[src/rtl/video_pkg.sv]
// Shared video timing constants and capture FSM state type, common to the
// frame grabber and the monitor read-back path.
`timescale 1ns/1ps
package video_pkg;

  localparam int H_ACTIVE = 604;
  localparam int V_ACTIVE = 412;

  // Sync and blank windows, in pixel clocks / lines, shared with the monitor
  localparam int H_FRONT = 16;
  localparam int H_SYNC  = 96;
  localparam int H_BACK  = 48;
  localparam int V_FRONT = 10;
  localparam int V_SYNC  = 2;
  localparam int V_BACK  = 33;

  typedef enum logic [1:0] {
    ST_IDLE    = 2'd0,
    ST_ARMED   = 2'd1,
    ST_CAPTURE = 2'd2,
    ST_DONE    = 2'd3
  } cap_state_t;

  function automatic logic [15:0] pack_word(input logic [7:0] hi, input logic [7:0] lo);
    return {hi, lo};
  endfunction

endpackage

[src/rtl/video_edge_det.sv]
// Edge detector for vsync and vid_blank; the previous sample only advances on
// pix_en, so edges are measured between consecutive pixel samples.
`timescale 1ns/1ps
module video_edge_det (
  input  logic clk,
  input  logic reset_n,
  input  logic pix_en,
  input  logic vsync,
  input  logic vid_blank,
  output logic vsync_fall,
  output logic blank_rise,
  output logic blank_fall
);

  logic vsync_prev;
  logic blank_prev;

  // vsync idles high, so its history resets high to avoid a false fall
  always_ff @(posedge clk or negedge reset_n) begin
    if (!reset_n) begin
      vsync_prev <= 1'b1;
      blank_prev <= 1'b0;
    end else if (pix_en) begin
      vsync_prev <= vsync;
      blank_prev <= vid_blank;
    end
  end

  assign vsync_fall = pix_en & vsync_prev & ~vsync;
  assign blank_rise = pix_en & ~blank_prev & vid_blank;
  assign blank_fall = pix_en & blank_prev & ~vid_blank;

endmodule

[src/rtl/frame_capture.sv]
// Video-in frame grabber: packs pixel pairs into 16-bit words, even lines to
// the low bank and odd lines to the high bank, each with its own address.
`timescale 1ns/1ps
module frame_capture #(
  parameter int H_ACTIVE = 604,
  parameter int V_ACTIVE = 412,
  parameter int ADDR_W   = 16
) (
  input  logic              clk,
  input  logic              reset_n,
  input  logic              pix_en,
  input  logic              vsync,
  input  logic              hsync,
  input  logic              vid_blank,
  input  logic [7:0]        video_in,
  input  logic              start,
  input  logic              abort,
  output logic              mem_we,
  output logic              mem_bank,
  output logic [ADDR_W-1:0] mem_addr,
  output logic [15:0]       mem_data,
  output logic              busy,
  output logic              done,
  output logic              frame_err,
  output logic [9:0]        lines_captured
);

  import video_pkg::*;

  localparam logic [10:0] H_MAX  = 11'(H_ACTIVE);
  localparam logic [9:0]  V_MAX  = 10'(V_ACTIVE);
  localparam logic [10:0] CNT_SAT = 11'h7FF;

  cap_state_t state, state_nxt;

  logic              vsync_fall, blank_rise, blank_fall;
  logic              phase, line_idx;
  logic [7:0]        lo_byte;
  logic [10:0]       pix_cnt;
  logic [ADDR_W-1:0] addr_lo, addr_hi;

  logic        capt, line_end, line_valid, in_range, phase_cur;
  logic        wr_en, start_ok, arm_go, frame_end;
  logic [10:0] cnt_cur;
  logic [9:0]  lines_next;
  logic [15:0] wr_data;

  // hsync is a timing reference only; capture is framed by vsync/vid_blank
  logic unused_hsync;
  assign unused_hsync = hsync;

  video_edge_det u_edge (
    .clk        (clk),
    .reset_n    (reset_n),
    .pix_en     (pix_en),
    .vsync      (vsync),
    .vid_blank  (vid_blank),
    .vsync_fall (vsync_fall),
    .blank_rise (blank_rise),
    .blank_fall (blank_fall)
  );

  // Event decode; a line start restarts the pixel count and pairing
  always_comb begin
    capt       = (state == ST_CAPTURE) && !abort;
    cnt_cur    = blank_rise ? 11'd0 : pix_cnt;
    phase_cur  = blank_rise ? 1'b0 : phase;
    in_range   = cnt_cur < H_MAX;
    line_end   = capt && blank_fall;
    line_valid = line_end && (pix_cnt != 11'd0);
    lines_next = lines_captured + {9'd0, line_valid};
    frame_end  = capt && (vsync_fall || (line_valid && (lines_next == V_MAX)));
    start_ok   = start && !abort && ((state == ST_IDLE) || (state == ST_DONE));
    arm_go     = (state == ST_ARMED) && !abort && vsync_fall;
    wr_en      = 1'b0;
    wr_data    = pack_word(video_in, lo_byte);
    if (capt && pix_en) begin
      if (line_end) begin
        wr_en   = phase;
        wr_data = pack_word(8'h00, lo_byte);
      end else begin
        wr_en   = vid_blank && in_range && phase_cur;
      end
    end
  end

  always_comb begin
    state_nxt = state;
    case (state)
      ST_IDLE:    if (start_ok)  state_nxt = ST_ARMED;
      ST_ARMED:   if (arm_go)    state_nxt = ST_CAPTURE;
      ST_CAPTURE: if (frame_end) state_nxt = ST_DONE;
      ST_DONE:    if (start_ok)  state_nxt = ST_ARMED;
      default:                   state_nxt = ST_IDLE;
    endcase
    if (abort) state_nxt = ST_IDLE;
  end

  always_ff @(posedge clk or negedge reset_n) begin
    if (!reset_n) state <= ST_IDLE;
    else          state <= state_nxt;
  end

  assign busy = (state == ST_ARMED) || (state == ST_CAPTURE);

  // Packer, bank address counters and frame status
  always_ff @(posedge clk or negedge reset_n) begin
    if (!reset_n) begin
      mem_we         <= 1'b0;
      mem_bank       <= 1'b0;
      mem_addr       <= '0;
      mem_data       <= 16'h0000;
      done           <= 1'b0;
      frame_err      <= 1'b0;
      lines_captured <= 10'd0;
      phase          <= 1'b0;
      line_idx       <= 1'b0;
      lo_byte        <= 8'h00;
      pix_cnt        <= 11'd0;
      addr_lo        <= '0;
      addr_hi        <= '0;
    end else begin
      mem_we <= 1'b0;
      if (start_ok) begin
        done           <= 1'b0;
        frame_err      <= 1'b0;
        lines_captured <= 10'd0;
      end
      if (arm_go) begin
        addr_lo  <= '0;
        addr_hi  <= '0;
        line_idx <= 1'b0;
        phase    <= 1'b0;
        pix_cnt  <= 11'd0;
      end
      if (capt && pix_en) begin
        if (line_end) begin
          if (line_valid) begin
            lines_captured <= lines_next;
            line_idx       <= ~line_idx;
            if (pix_cnt < H_MAX) frame_err <= 1'b1;
          end
          if (phase) frame_err <= 1'b1;
          pix_cnt <= 11'd0;
          phase   <= 1'b0;
        end else if (vid_blank) begin
          if (in_range) begin
            if (!phase_cur) lo_byte <= video_in;
            phase <= ~phase_cur;
          end else begin
            phase     <= phase_cur;
            frame_err <= 1'b1;
          end
          pix_cnt <= (cnt_cur == CNT_SAT) ? cnt_cur : cnt_cur + 11'd1;
        end
      end
      if (wr_en) begin
        mem_we   <= 1'b1;
        mem_bank <= line_idx;
        mem_addr <= line_idx ? addr_hi : addr_lo;
        mem_data <= wr_data;
        if (line_idx) addr_hi <= addr_hi + ADDR_W'(1);
        else          addr_lo <= addr_lo + ADDR_W'(1);
      end
      if (frame_end) done <= 1'b1;
    end
  end

endmodule

[config.mk]
export PLATFORM = ihp-sg13g2
export DESIGN_NAME = frame_capture
export DESIGN_NICKNAME = d
export VERILOG_FILES = /design/src/rtl/video_pkg.sv /design/src/rtl/video_edge_det.sv /design/src/rtl/frame_capture.sv
export SDC_FILE = /design/constraint.sdc
export NUM_CORES = 1
export LEC_CHECK = 0
export ABC_CLOCK_PERIOD_IN_PS = 4500
export BUFFER_PORTS_ARGS = -buffer_cell sg13g2_buf_4
export CORE_UTILIZATION = 64
export DETAILED_ROUTE_END_ITERATION = 12
export GPL_TIMING_DRIVEN = 0
export PLACE_DENSITY = 0.91
export SLEW_MARGIN = 10
export SYNTH_ARGS = -nofsm -noshare
export SYNTH_HDL_FRONTEND = slang
export SYNTH_SLANG_ARGS = --single-unit
[constraint.sdc]
create_clock -name clk -period 4.5 [get_ports clk]
set_clock_uncertainty 0.15 [all_clocks]
set_input_delay 0.225 -clock clk [delete_from_list [all_inputs] [get_ports clk]]
set_output_delay 0.225 -clock clk [all_outputs]
set_load 0.005 [all_outputs]
==> impl_metrics.csv, run 1 <==
group,metric,value,unit
critical_path,crit_family,"buffers and inverters",
synth,synthTopCellsByArea,"dfrbpq_1, mux2_1, nand4_1",
drt,via_per_inst,6.828,
critical_path,critPathMaxStageDelay,280,ps
finish,multi_input_comb_area,4500,um^2
sta,maxSlewViolCount,0,
synth,yosysWarnings,1,
critical_path,critPathMaxFanout,8,
sta,whs,46.29,ps
cts,clockBufferDepth,2,
synth,synthCells,606,
synth,synth_flop_cell,"dfrbpq_1",
global_route,grt_usage,11.58,%
flow_run,maxCapViolCount,0,
power_and_ir_drop,irDropWorstVdd,0.002321,V
sta,finalSetupTns,0,ps
critical_path,r2r-start,"pix_cnt[5]",
synth,synth_cell_types,37,
floorplan,ioPinCount,63,
run_status,violations,"max-fanout violations",
place,io_buffer_count,59,
finish,drive_gt1_share,15.56,%
finish,fillers,595,
drt,wl_per_cell,29.06,um
power_and_ir_drop,power.leakage,326.8,nW
critical_path,worst-path-stages,13,
cts,cts_resized,0,
drt,dr.pass1.iters,5,
sta,max_freq,419.2,MHz
place,gp_congestion,0.4914,
worst_hold_path,worst_hold_path_type,"input port to register",
drt,route.detailed.drc,0,
floorplan,dieArea,26580,um^2
sta,layout_setup_ws,2115,ps
cts,cts_buffers,17,
synth,synth_top_area_share,48.09,%
drt,drt_iter0_markers,446,
floorplan,fp.coreArea,15930,um^2
floorplan,n_tap_cell,0,
critical_path,critPathLaunchType,"register",
synth,yosysSeqAreaShare,48.09,%
critical_path,ff2ff_path_depth,13,
synth,yosys.area.top_type,"dfrbpq_1",
power_and_ir_drop,power.total,0.002077,W
run_status,status,"finished, violations left",
global_route,antenna_found_initial,0,
sta,period_minus_slack,2385,ps
worst_hold_path,worstHoldPathCells,3,
sta,rsz0062_at_grt,"no",
finish,layout.nets,761,
critical_path,critical_path_arrival,2450,ps
global_route,grt_remaining_overflow,0,
synth,ys_seq_elements,103,
finish,layout_common_cells,"dfrbpq_1, mux2_1, buf_1",
floorplan,die_w,163.0,um
place,placed_cell_area,11700,um^2
synth,syn_nets,622,
critical_path,cp_data_required_time,4570,ps
finish,area_growth,17.62,%
critical_path,cp-end-kind,"register",
critical_path,critical_path_class,"register to register",
finish,layout_commonest_cell,"dfrbpq_1",
critical_path,critical_path.cell_chain,"buf_2 > and2_1 > nand3b_1 > nand3_1 > buf_4 > buf_1 > nand2_2 > buf_8 > buf_1 > inv_16 > buf_16 > buf_1 > mux2_1",
synth,avgSynthCellArea,17.31,um^2
worst_hold_path,hold_path.startpoint,"vid_blank",
floorplan,start_util,65.88,%
cts,root_buffer,"buf_4",
cts,h-tree-depth,4,
sta,setup_viol,0,
power_and_ir_drop,power_density,168.3,nW/um^2
drt,antenna_left,0,
drt,wirelength,21860,um
cts,clkLatencyLatePin,340,ps
global_route,grt_max_degree,17,
finish,fin_area,12340,um^2
drt,vias,5135,
critical_path,crit_slowest_cell,"buf_1",
cts,cts.clk_slew.worst_paths,40,ps
floorplan,row_count,33,
global_route,grt_pass1_vias,5099,
place,post-place-ws,2183,ps
global_route,grt_pass1_wl,35110,um
sta,drv_fanout,1,
critical_path,critPathBufInv,8,
floorplan,die_height,163.0,um
place,dp_hpwl,15790,um
sta,min_period_over_period,53.01,%
sta,hold_viol,0,
cts,cts.sinks,103,
sta,relSlewSlack,83.43,%
sta,worstMarginPinSlew,415.5,ps
critical_path,critPathLaunch,"pix_cnt[5]",
finish,antenna_cells,0,
finish,seqCellArea,5046,um^2
critical_path,cpMostUsedCell,"buf_1",
synth,syn_area,10490,um^2
cts,cts_tree,"done",
-- path summary, 6_finish.rpt --
check	to	slack, ps
setup / recovery	mem_addr[10]	2110
hold / removal	u_edge.blank_prev	50
setup reg to reg	mem_addr[10]	2110
hold reg to reg	mem_data[11]	160
max in group asynchronous	lo_byte[1]	3240
min in group asynchronous	mem_addr[12]	210
-- sequential cells by signal (all words and copies together) (netlist names) --
signal,cells
addr_hi,16
addr_lo,16
done,1
frame_err,1
line_idx,1
lines_captured,10
lo_byte,8
mem_addr,16
mem_bank,1
mem_data,16
mem_we,1
phase,1
pix_cnt,11
state,2
u_edge.blank_prev,1
u_edge.vsync_prev,1
-- report_power, final --
group	internal [W]	switching (W)
Clock	0.000275	0.000234
Sequential	0.00131	0.0000325
Combinational	0.000103	0.000122
-- through the flow --
stage / instances / utilization, %
2_1_floorplan: 606 / -
3_3_place_gp: 665 / 71.26
3_5_place_dp: 714 / 73.49
4_1_cts: 752 / 77.49
5_1_grt: 752 / 77.49
6_report: 752 / 77.49
-- synthesized netlist by cell type, types with 2 or more instances --
| cell | number |
|---|---|
| dfrbpq_1 | 103 |
| nor2_1 | 47 |
| xor2_1 | 2 |
| nand2b_1 | 6 |
| nand3_1 | 32 |
| buf_4 | 5 |
| buf_2 | 19 |
| a21oi_1 | 18 |
| a221oi_1 | 4 |
| mux2_1 | 70 |
| nand4_1 | 34 |
| xnor2_1 | 3 |
| buf_8 | 7 |
| and3_1 | 10 |
| nand3b_1 | 4 |
| a21o_1 | 11 |
| or3_1 | 3 |
| nor2b_1 | 5 |
| nand2_1 | 37 |
| buf_1 | 19 |
| o21ai_1 | 39 |
| nor3_1 | 22 |
| buf_16 | 3 |
| and2_1 | 27 |
| a22oi_1 | 6 |
| and4_1 | 9 |
| nor4_1 | 10 |
| inv_1 | 42 |
-- worst min-delay path: cells and delay by family --
family	cells	cell delay, ps
mux	1	110
buf+inv	2	160
-- cells by family after synthesis --
logic type	Yosys count	synth area share, %
AO/OA/AOI/OAI	78	7.434
buffers and inverters	96	9.027
AND/OR/NAND/NOR	254	22.65
multiplexers	70	12.10
flip-flops	103	48.09
XOR/XNOR	5	0.6917
-- per-layer routing --
metal | vias up | share of wire, % | track usage, % | wire, um
Metal5 | - | 0.032 | 0 | 7
Metal4 | 2 | 9.1 | 1.413 | 1981
Metal3 | 250 | 39 | 15.81 | 8453
Metal2 | 2403 | 52 | 31.01 | 11410
Metal1 | 2480 | - | - | -
-- timing repair --
| action | in CTS | in global routing |
|---|---|---|
| setup buffers | 0 | 0 |
| hold buffers | 12 | 0 |
| endpoints found under the hold margin | 21 | 0 |
-- final cells by class --
type                       count  share of cell area (%)
timing repair buffer         120                   11.41
buffer                        53                   5.543
multi-input combinational    407                   36.46
clock buffer                  17                   3.176
sequential                   103                   40.89
inverter                      43                   2.132
clock inverter                 9                  0.3969
Note: power is estimated with default switching activity, not from simulation.
==> run 2, diff against run 1 <==
--- a/config.mk
+++ b/config.mk
@@ -5,12 +5,13 @@
 export SDC_FILE = /design/constraint.sdc
 export NUM_CORES = 1
 export LEC_CHECK = 0
-export ABC_CLOCK_PERIOD_IN_PS = 4500
+export ABC_AREA = 1
+export ABC_CLOCK_PERIOD_IN_PS = 2200
 export BUFFER_PORTS_ARGS = -buffer_cell sg13g2_buf_4
-export CORE_UTILIZATION = 64
+export CORE_UTILIZATION = 58
 export DETAILED_ROUTE_END_ITERATION = 12
 export GPL_TIMING_DRIVEN = 0
-export PLACE_DENSITY = 0.91
+export PLACE_DENSITY = 0.85
 export SLEW_MARGIN = 10
 export SYNTH_ARGS = -nofsm -noshare
 export SYNTH_HDL_FRONTEND = slang
==> constraint.sdc (replaced) <==
create_clock -name clk -period 2.2 [get_ports clk]
set_clock_uncertainty 0.15 [all_clocks]
set_input_delay 0.11 -clock clk [delete_from_list [all_inputs] [get_ports clk]]
set_output_delay 0.11 -clock clk [all_outputs]
set_load 0.005 [all_outputs]
==> impl_metrics.csv, run 2 <==
group,metric,value,unit
global_route,grt_pass1_wl,31870,um
synth,yosys.area.top_type,"dfrbpq_1",
power_and_ir_drop,power_density,432.4,nW/um^2
drt,route.detailed.drc,0,
floorplan,fp.coreArea,15810,um^2
place,io_buffer_count,60,
global_route,grt_pass1_vias,4926,
critical_path,critPathBufInv,2,
flow_run,maxCapViolCount,0,
cts,clockBufferDepth,2,
finish,layout_common_cells,"nand2_1, buf_1, dfrbpq_1",
critical_path,critical_path.cell_chain,"inv_1 > nor2_2 > nand3_1 > nor2b_2 > nand3_1 > nor3_2 > nand3_1 > buf_4 > nor2b_2 > nand3_1 > nand2_1 > nor2b_2 > nand2_2 > nand3_1 > nand3_1 > nand2_1 > nand2_1",
drt,wirelength,20890,um
sta,relSlewSlack,87.85,%
synth,syn_nets,637,
finish,fin_area,11800,um^2
drt,dr.pass1.iters,4,
critical_path,critPathLaunch,"state[1]",
sta,rsz0062_at_grt,"yes",
global_route,grt_remaining_overflow,0,
finish,area_growth,25.25,%
synth,synthCells,621,
global_route,antenna_found_initial,0,
synth,synth_flop_cell,"dfrbpq_1",
synth,yosysSeqAreaShare,53.56,%
cts,cts.clk_slew.worst_paths,40,ps
sta,maxSlewViolCount,0,
finish,drive_gt1_share,16.93,%
floorplan,start_util,59.61,%
global_route,grt_max_degree,17,
power_and_ir_drop,power.total,0.005103,W
power_and_ir_drop,power.leakage,342.1,nW
cts,cts_tree,"done",
place,dp_hpwl,14620,um
run_status,violations,"max-fanout violations",
worst_hold_path,worst_hold_path_type,"input port to register",
finish,layout_commonest_cell,"nand2_1",
drt,antenna_left,0,
floorplan,die_height,162.5,um
critical_path,critPathMaxStageDelay,200,ps
sta,max_freq,468.7,MHz
floorplan,ioPinCount,63,
critical_path,critPathLaunchType,"register",
critical_path,critical_path_class,"register to register",
critical_path,crit_slowest_cell,"nor3_2",
drt,wl_per_cell,25.82,um
drt,wl_metal3,7974,um
drt,vias,5220,
drt,drt_iter0_markers,485,
sta,period_minus_slack,2134,ps
finish,post-route-util,74.66,%
synth,yosysWarnings,1,
drt,wl_metal2,11400,um
synth,synthTopCellsByCount,"nand2_1, dfrbpq_1, inv_1, nor2_1, o21ai_1",
sta,whs,89.01,ps
synth,syn_area,9422,um^2
critical_path,cp_data_required_time,2270,ps
place,post-place-ws,-216.9,ps
floorplan,n_tap_cell,0,
power_and_ir_drop,irDropWorstVdd,0.02180,V
global_route,grt_usage,10.30,%
floorplan,dieArea,26390,um^2
place,placed_cell_area,10590,um^2
place,gp_congestion,0.4749,
sta,setup_viol,0,
floorplan,row_count,33,
floorplan,die_w,162.5,um
synth,synth_top_area_share,53.56,%
sta,worstMarginPinSlew,304.7,ps
finish,layout.nets,818,
synth,synthTopCellsByArea,"dfrbpq_1, nand2_1, o21ai_1",
critical_path,crit_family,"simple AND/OR/NAND/NOR gates",
cts,h-tree-depth,4,
synth,ys_seq_elements,103,
critical_path,critical_path_arrival,2210,ps
sta,layout_setup_ws,66.41,ps
critical_path,cpMostUsedCell,"nand3_1",
finish,antenna_cells,0,
drt,via_per_inst,6.452,
sta,min_period_over_period,96.98,%
cts,clkLatencyLatePin,340,ps
sta,drv_fanout,1,
drt,wl_metal4,1508,um
critical_path,reg2reg_setup_slack,70,ps
synth,synth_cell_types,30,
run_status,status,"finished, violations left",
sta,hold_viol,0,
cts,root_buffer,"buf_4",
critical_path,critPathMaxFanout,5,
critical_path,cp-end-kind,"register",
synth,synth_most_common_cell,"nand2_1",
cts,cts_buffers,17,
worst_hold_path,hold_path.startpoint,"vsync",
synth,avgSynthCellArea,15.17,um^2
cts,cts.sinks,103,
critical_path,r2r-start,"state[1]",
[run 2: changes by cell type after synthesis, sizes merged, moves of 10 or more]
cell   previous run  this run
nand2            38       127
mux2             70         8
inv              43        76
buf              53        24
nand4            34         7
and2             27         3
a21oi            18        39
o21ai            39        51
nand3            32        43
nor2             47        57
nor4             10         0
[run 2: kinds of logic (layout without fill, tap and decap cells)]
family	count (synthesis)	in the layout	share of synthesized area, %
and+or+nand+nor	287	287	25.30
DFF	103	103	53.56
AOI/OAI and AO/OA	118	118	12.24
buffers and inverters	100	288	6.586
muxes	8	8	1.541
xor gates and xnor gates	5	5	0.7703
[run 2: power breakdown]
part | switching [W] | internal (W) | total (W)
clock | 0.000466 | 0.000562 | 0.00103
combinational | 0.000439 | 0.000419 | 0.000858
sequential | 0.000172 | 0.00305 | 0.00322
[run 2: final timing paths]
kind / depth (start not counted) / end
max in group asynchronous: 5 / mem_addr[13]
min: 7 / done
min in group asynchronous: 3 / state[1]
min reg2reg: 2 / lo_byte[2]
max: 17 / state[0]
max reg2reg: 17 / state[0]
[run 2: routing by layer]
metal   GRT usage [%]  vias up  share of wire, %
Metal2          28.40     2447                55
Metal3          14.15      275                38
Metal4         0.3438        3               7.2
Metal5              0        -             0.019
Metal1              -     2495                 -
[run 2: repair_timing]
| item | in CTS | in global routing |
|---|---|---|
| setup buffers | 4 | 44 |
| hold endpoints to repair | 28 | 0 |
| pin swaps | 2 | 20 |
| setup endpoints to repair | 31 | 48 |
| gates resized for setup | 9 | 34 |
| hold buffers | 14 | 0 |
[run 2: worst min-delay path: stages]
cell and delay (ps):
buf_4 60, nand2b_1 80, nor2_1 50, inv_1 70, nand2_1 80, nand2_1 40
o21ai_1 50
[run 2: cell type report]
cell class,count,area [um^2]
Clock buffer,17,391.9
Timing Repair Buffer,163,1836
Fill cell,638,4006
Inverter,76,426.4
Buffer,23,212.3
Sequential cell,103,5051
Multi-Input combinational cell,418,3834
Clock inverter,9,48.99
[run 2: stage by stage]
stage / setup TNS [ps] / std cells
after floorplan: 0 / 621
after global placement: 0 / 681
after detailed placement: -4805 / 722
after CTS: 0 / 766
after global routing: -586.0 / 809
final: 0 / 809
==> run 3, diff against run 2 <==
--- a/config.mk
+++ b/config.mk
@@ -12,6 +12,7 @@
 export DETAILED_ROUTE_END_ITERATION = 12
 export GPL_TIMING_DRIVEN = 0
 export PLACE_DENSITY = 0.85
+export RECOVER_POWER = 50
 export SLEW_MARGIN = 10
 export SYNTH_ARGS = -nofsm -noshare
 export SYNTH_HDL_FRONTEND = slang
==> impl_metrics.csv, run 3 (synthesis results as in run 2) <==
group,metric,value,unit
run_status,status,"finished, violations left",
run_status,violations,"max-fanout violations",
sta,worstMarginPinSlew,287.1,ps
floorplan,dieArea,26390,um^2
worst_hold_path,worstHoldPathCells,7,
cts,clockBufferDepth,2,
critical_path,worst-path-stages,17,
critical_path,critPathBufInv,2,
drt,antenna_left,0,
critical_path,critical_path_class,"register to register",
place,placed_cell_area,10590,um^2
power_and_ir_drop,power.total,0.005060,W
drt,dr.pass1.iters,4,
power_and_ir_drop,irDropWorstVdd,0.02350,V
finish,fillers,640,
cts,cts.sinks,103,
flow_run,maxCapViolCount,0,
critical_path,critPathMaxStageDelay,200,ps
sta,whs,90.55,ps
floorplan,row_count,33,
cts,cts.clk_slew.worst_paths,40,ps
critical_path,cpMostUsedCell,"nand3_1",
sta,period_minus_slack,2128,ps
critical_path,critical_path.cell_chain,"inv_1 > nor2_2 > nand3_1 > nor2b_2 > nand3_1 > nor3_2 > nand3_1 > buf_4 > nor2b_2 > nand3_1 > nand2_1 > nor2b_2 > nand2_2 > nand3_1 > nand3_1 > nand2_1 > nand2_1",
global_route,grt_pass1_wl,31870,um
finish,area_growth,24.92,%
critical_path,critPathMaxFanout,5,
global_route,grt_max_degree,17,
cts,cts_buffers,17,
floorplan,die_w,162.5,um
place,gp_congestion,0.4749,
sta,drv_fanout,1,
floorplan,ioPinCount,63,
cts,root_buffer,"buf_4",
power_and_ir_drop,power.leakage,335.2,nW
sta,maxSlewViolCount,0,
floorplan,die_height,162.5,um
worst_hold_path,worst_hold_path_type,"input port to register",
sta,setup_viol,0,
drt,vias,5256,
place,post-place-ws,-216.9,ps
critical_path,critPathLaunchType,"register",
drt,wl_per_cell,25.84,um
drt,via_per_inst,6.497,
cts,clkLatencyLatePin,340,ps
floorplan,fp.coreArea,15810,um^2
place,dp_hpwl,14620,um
cts,h-tree-depth,4,
critical_path,crit_family,"simple AND/OR/NAND/NOR gates",
global_route,antenna_found_initial,0,
global_route,grt_pass1_vias,4926,
place,io_buffer_count,60,
critical_path,critical_path_arrival,2200,ps
global_route,grt_usage,10.30,%
global_route,grt_remaining_overflow,0,
finish,fin_area,11770,um^2
floorplan,n_tap_cell,0,
cts,cts_tree,"done",
sta,rsz0062_at_grt,"yes",
sta,max_freq,470.0,MHz
finish,layout_common_cells,"nand2_1, buf_1, dfrbpq_1",
sta,hold_viol,0,
finish,post-route-util,74.46,%
power_and_ir_drop,power_density,429.9,nW/um^2
critical_path,cp_data_required_time,2270,ps
floorplan,start_util,59.61,%
drt,wirelength,20900,um
finish,layout_commonest_cell,"nand2_1",
sta,layout_setup_ws,72.30,ps
finish,layout.nets,818,
critical_path,crit_slowest_cell,"nor3_2",
finish,drive_gt1_share,11.25,%
sta,min_period_over_period,96.71,%
finish,antenna_cells,0,
sta,relSlewSlack,88.55,%
critical_path,ff2ff_path_depth,17,
critical_path,cp-end-kind,"register",
drt,route.detailed.drc,0,
drt,drt_iter0_markers,421,
## run 3: where the power goes
part | switching (W) | internal [W]
clock network | 0.000463 | 0.000562
logic | 0.000440 | 0.000390
registers | 0.000159 | 0.00305
total | 0.00106 | 0.00400
## run 3: worst paths after layout
path	start	endpoint	slack, ps
setup / recovery	state[1]	state[0]	70
min in group asynchronous	reset_n	state[1]	410
setup reg to reg	state[1]	state[0]	70
hold reg to reg	lo_byte[2]	lo_byte[2]	140
max in group asynchronous	reset_n	mem_addr[13]	1010
hold / removal	vsync	done	90
## run 3: cell type report
class,count,area (um^2),share of cell area (%)
repair buffers,163,1822,15.48
multi-input cells,418,3834,32.57
flip-flops and latches,103,5051,42.92
inverters,76,426.4,3.623
plain buffers,23,196.0,1.665
clock buffers,17,391.9,3.330
clock inverters,9,48.99,0.4162
## run 3: tightest hold or removal path, cell delays in order
cell and delay [ps]:
buf_4 60, nand2b_1 80, nor2_1 50, inv_1 70
nand2_1 80, nand2_1 40, o21ai_1 50
## run 3: metrics by stage
stage | setup TNS [ps] | instances
2_1_floorplan | 0 | 621
3_3_place_gp | 0 | 681
3_5_place_dp | -4805 | 722
4_1_cts | 0 | 766
5_1_grt | -586.3 | 809
6_report | 0 | 809
## run 3: what timing repair did
item / in CTS / in global routing
resized for setup: 9 / 34
hold buffers: 14 / 0
endpoints found under the hold margin: 28 / 0
pin swaps: 2 / 20
setup buffers: 4 / 44
setup endpoints to repair: 31 / 48
## run 3: per-layer routing
| metal | up-vias | global-route usage, % | wire (um) |
|---|---|---|---|
| Metal3 | 292 | 14.15 | 8000 |
| Metal1 | 2494 | - | - |
| Metal4 | 2 | 0.3438 | 1653 |
| Metal2 | 2468 | 28.40 | 11240 |
| Metal5 | - | 0 | 7 |
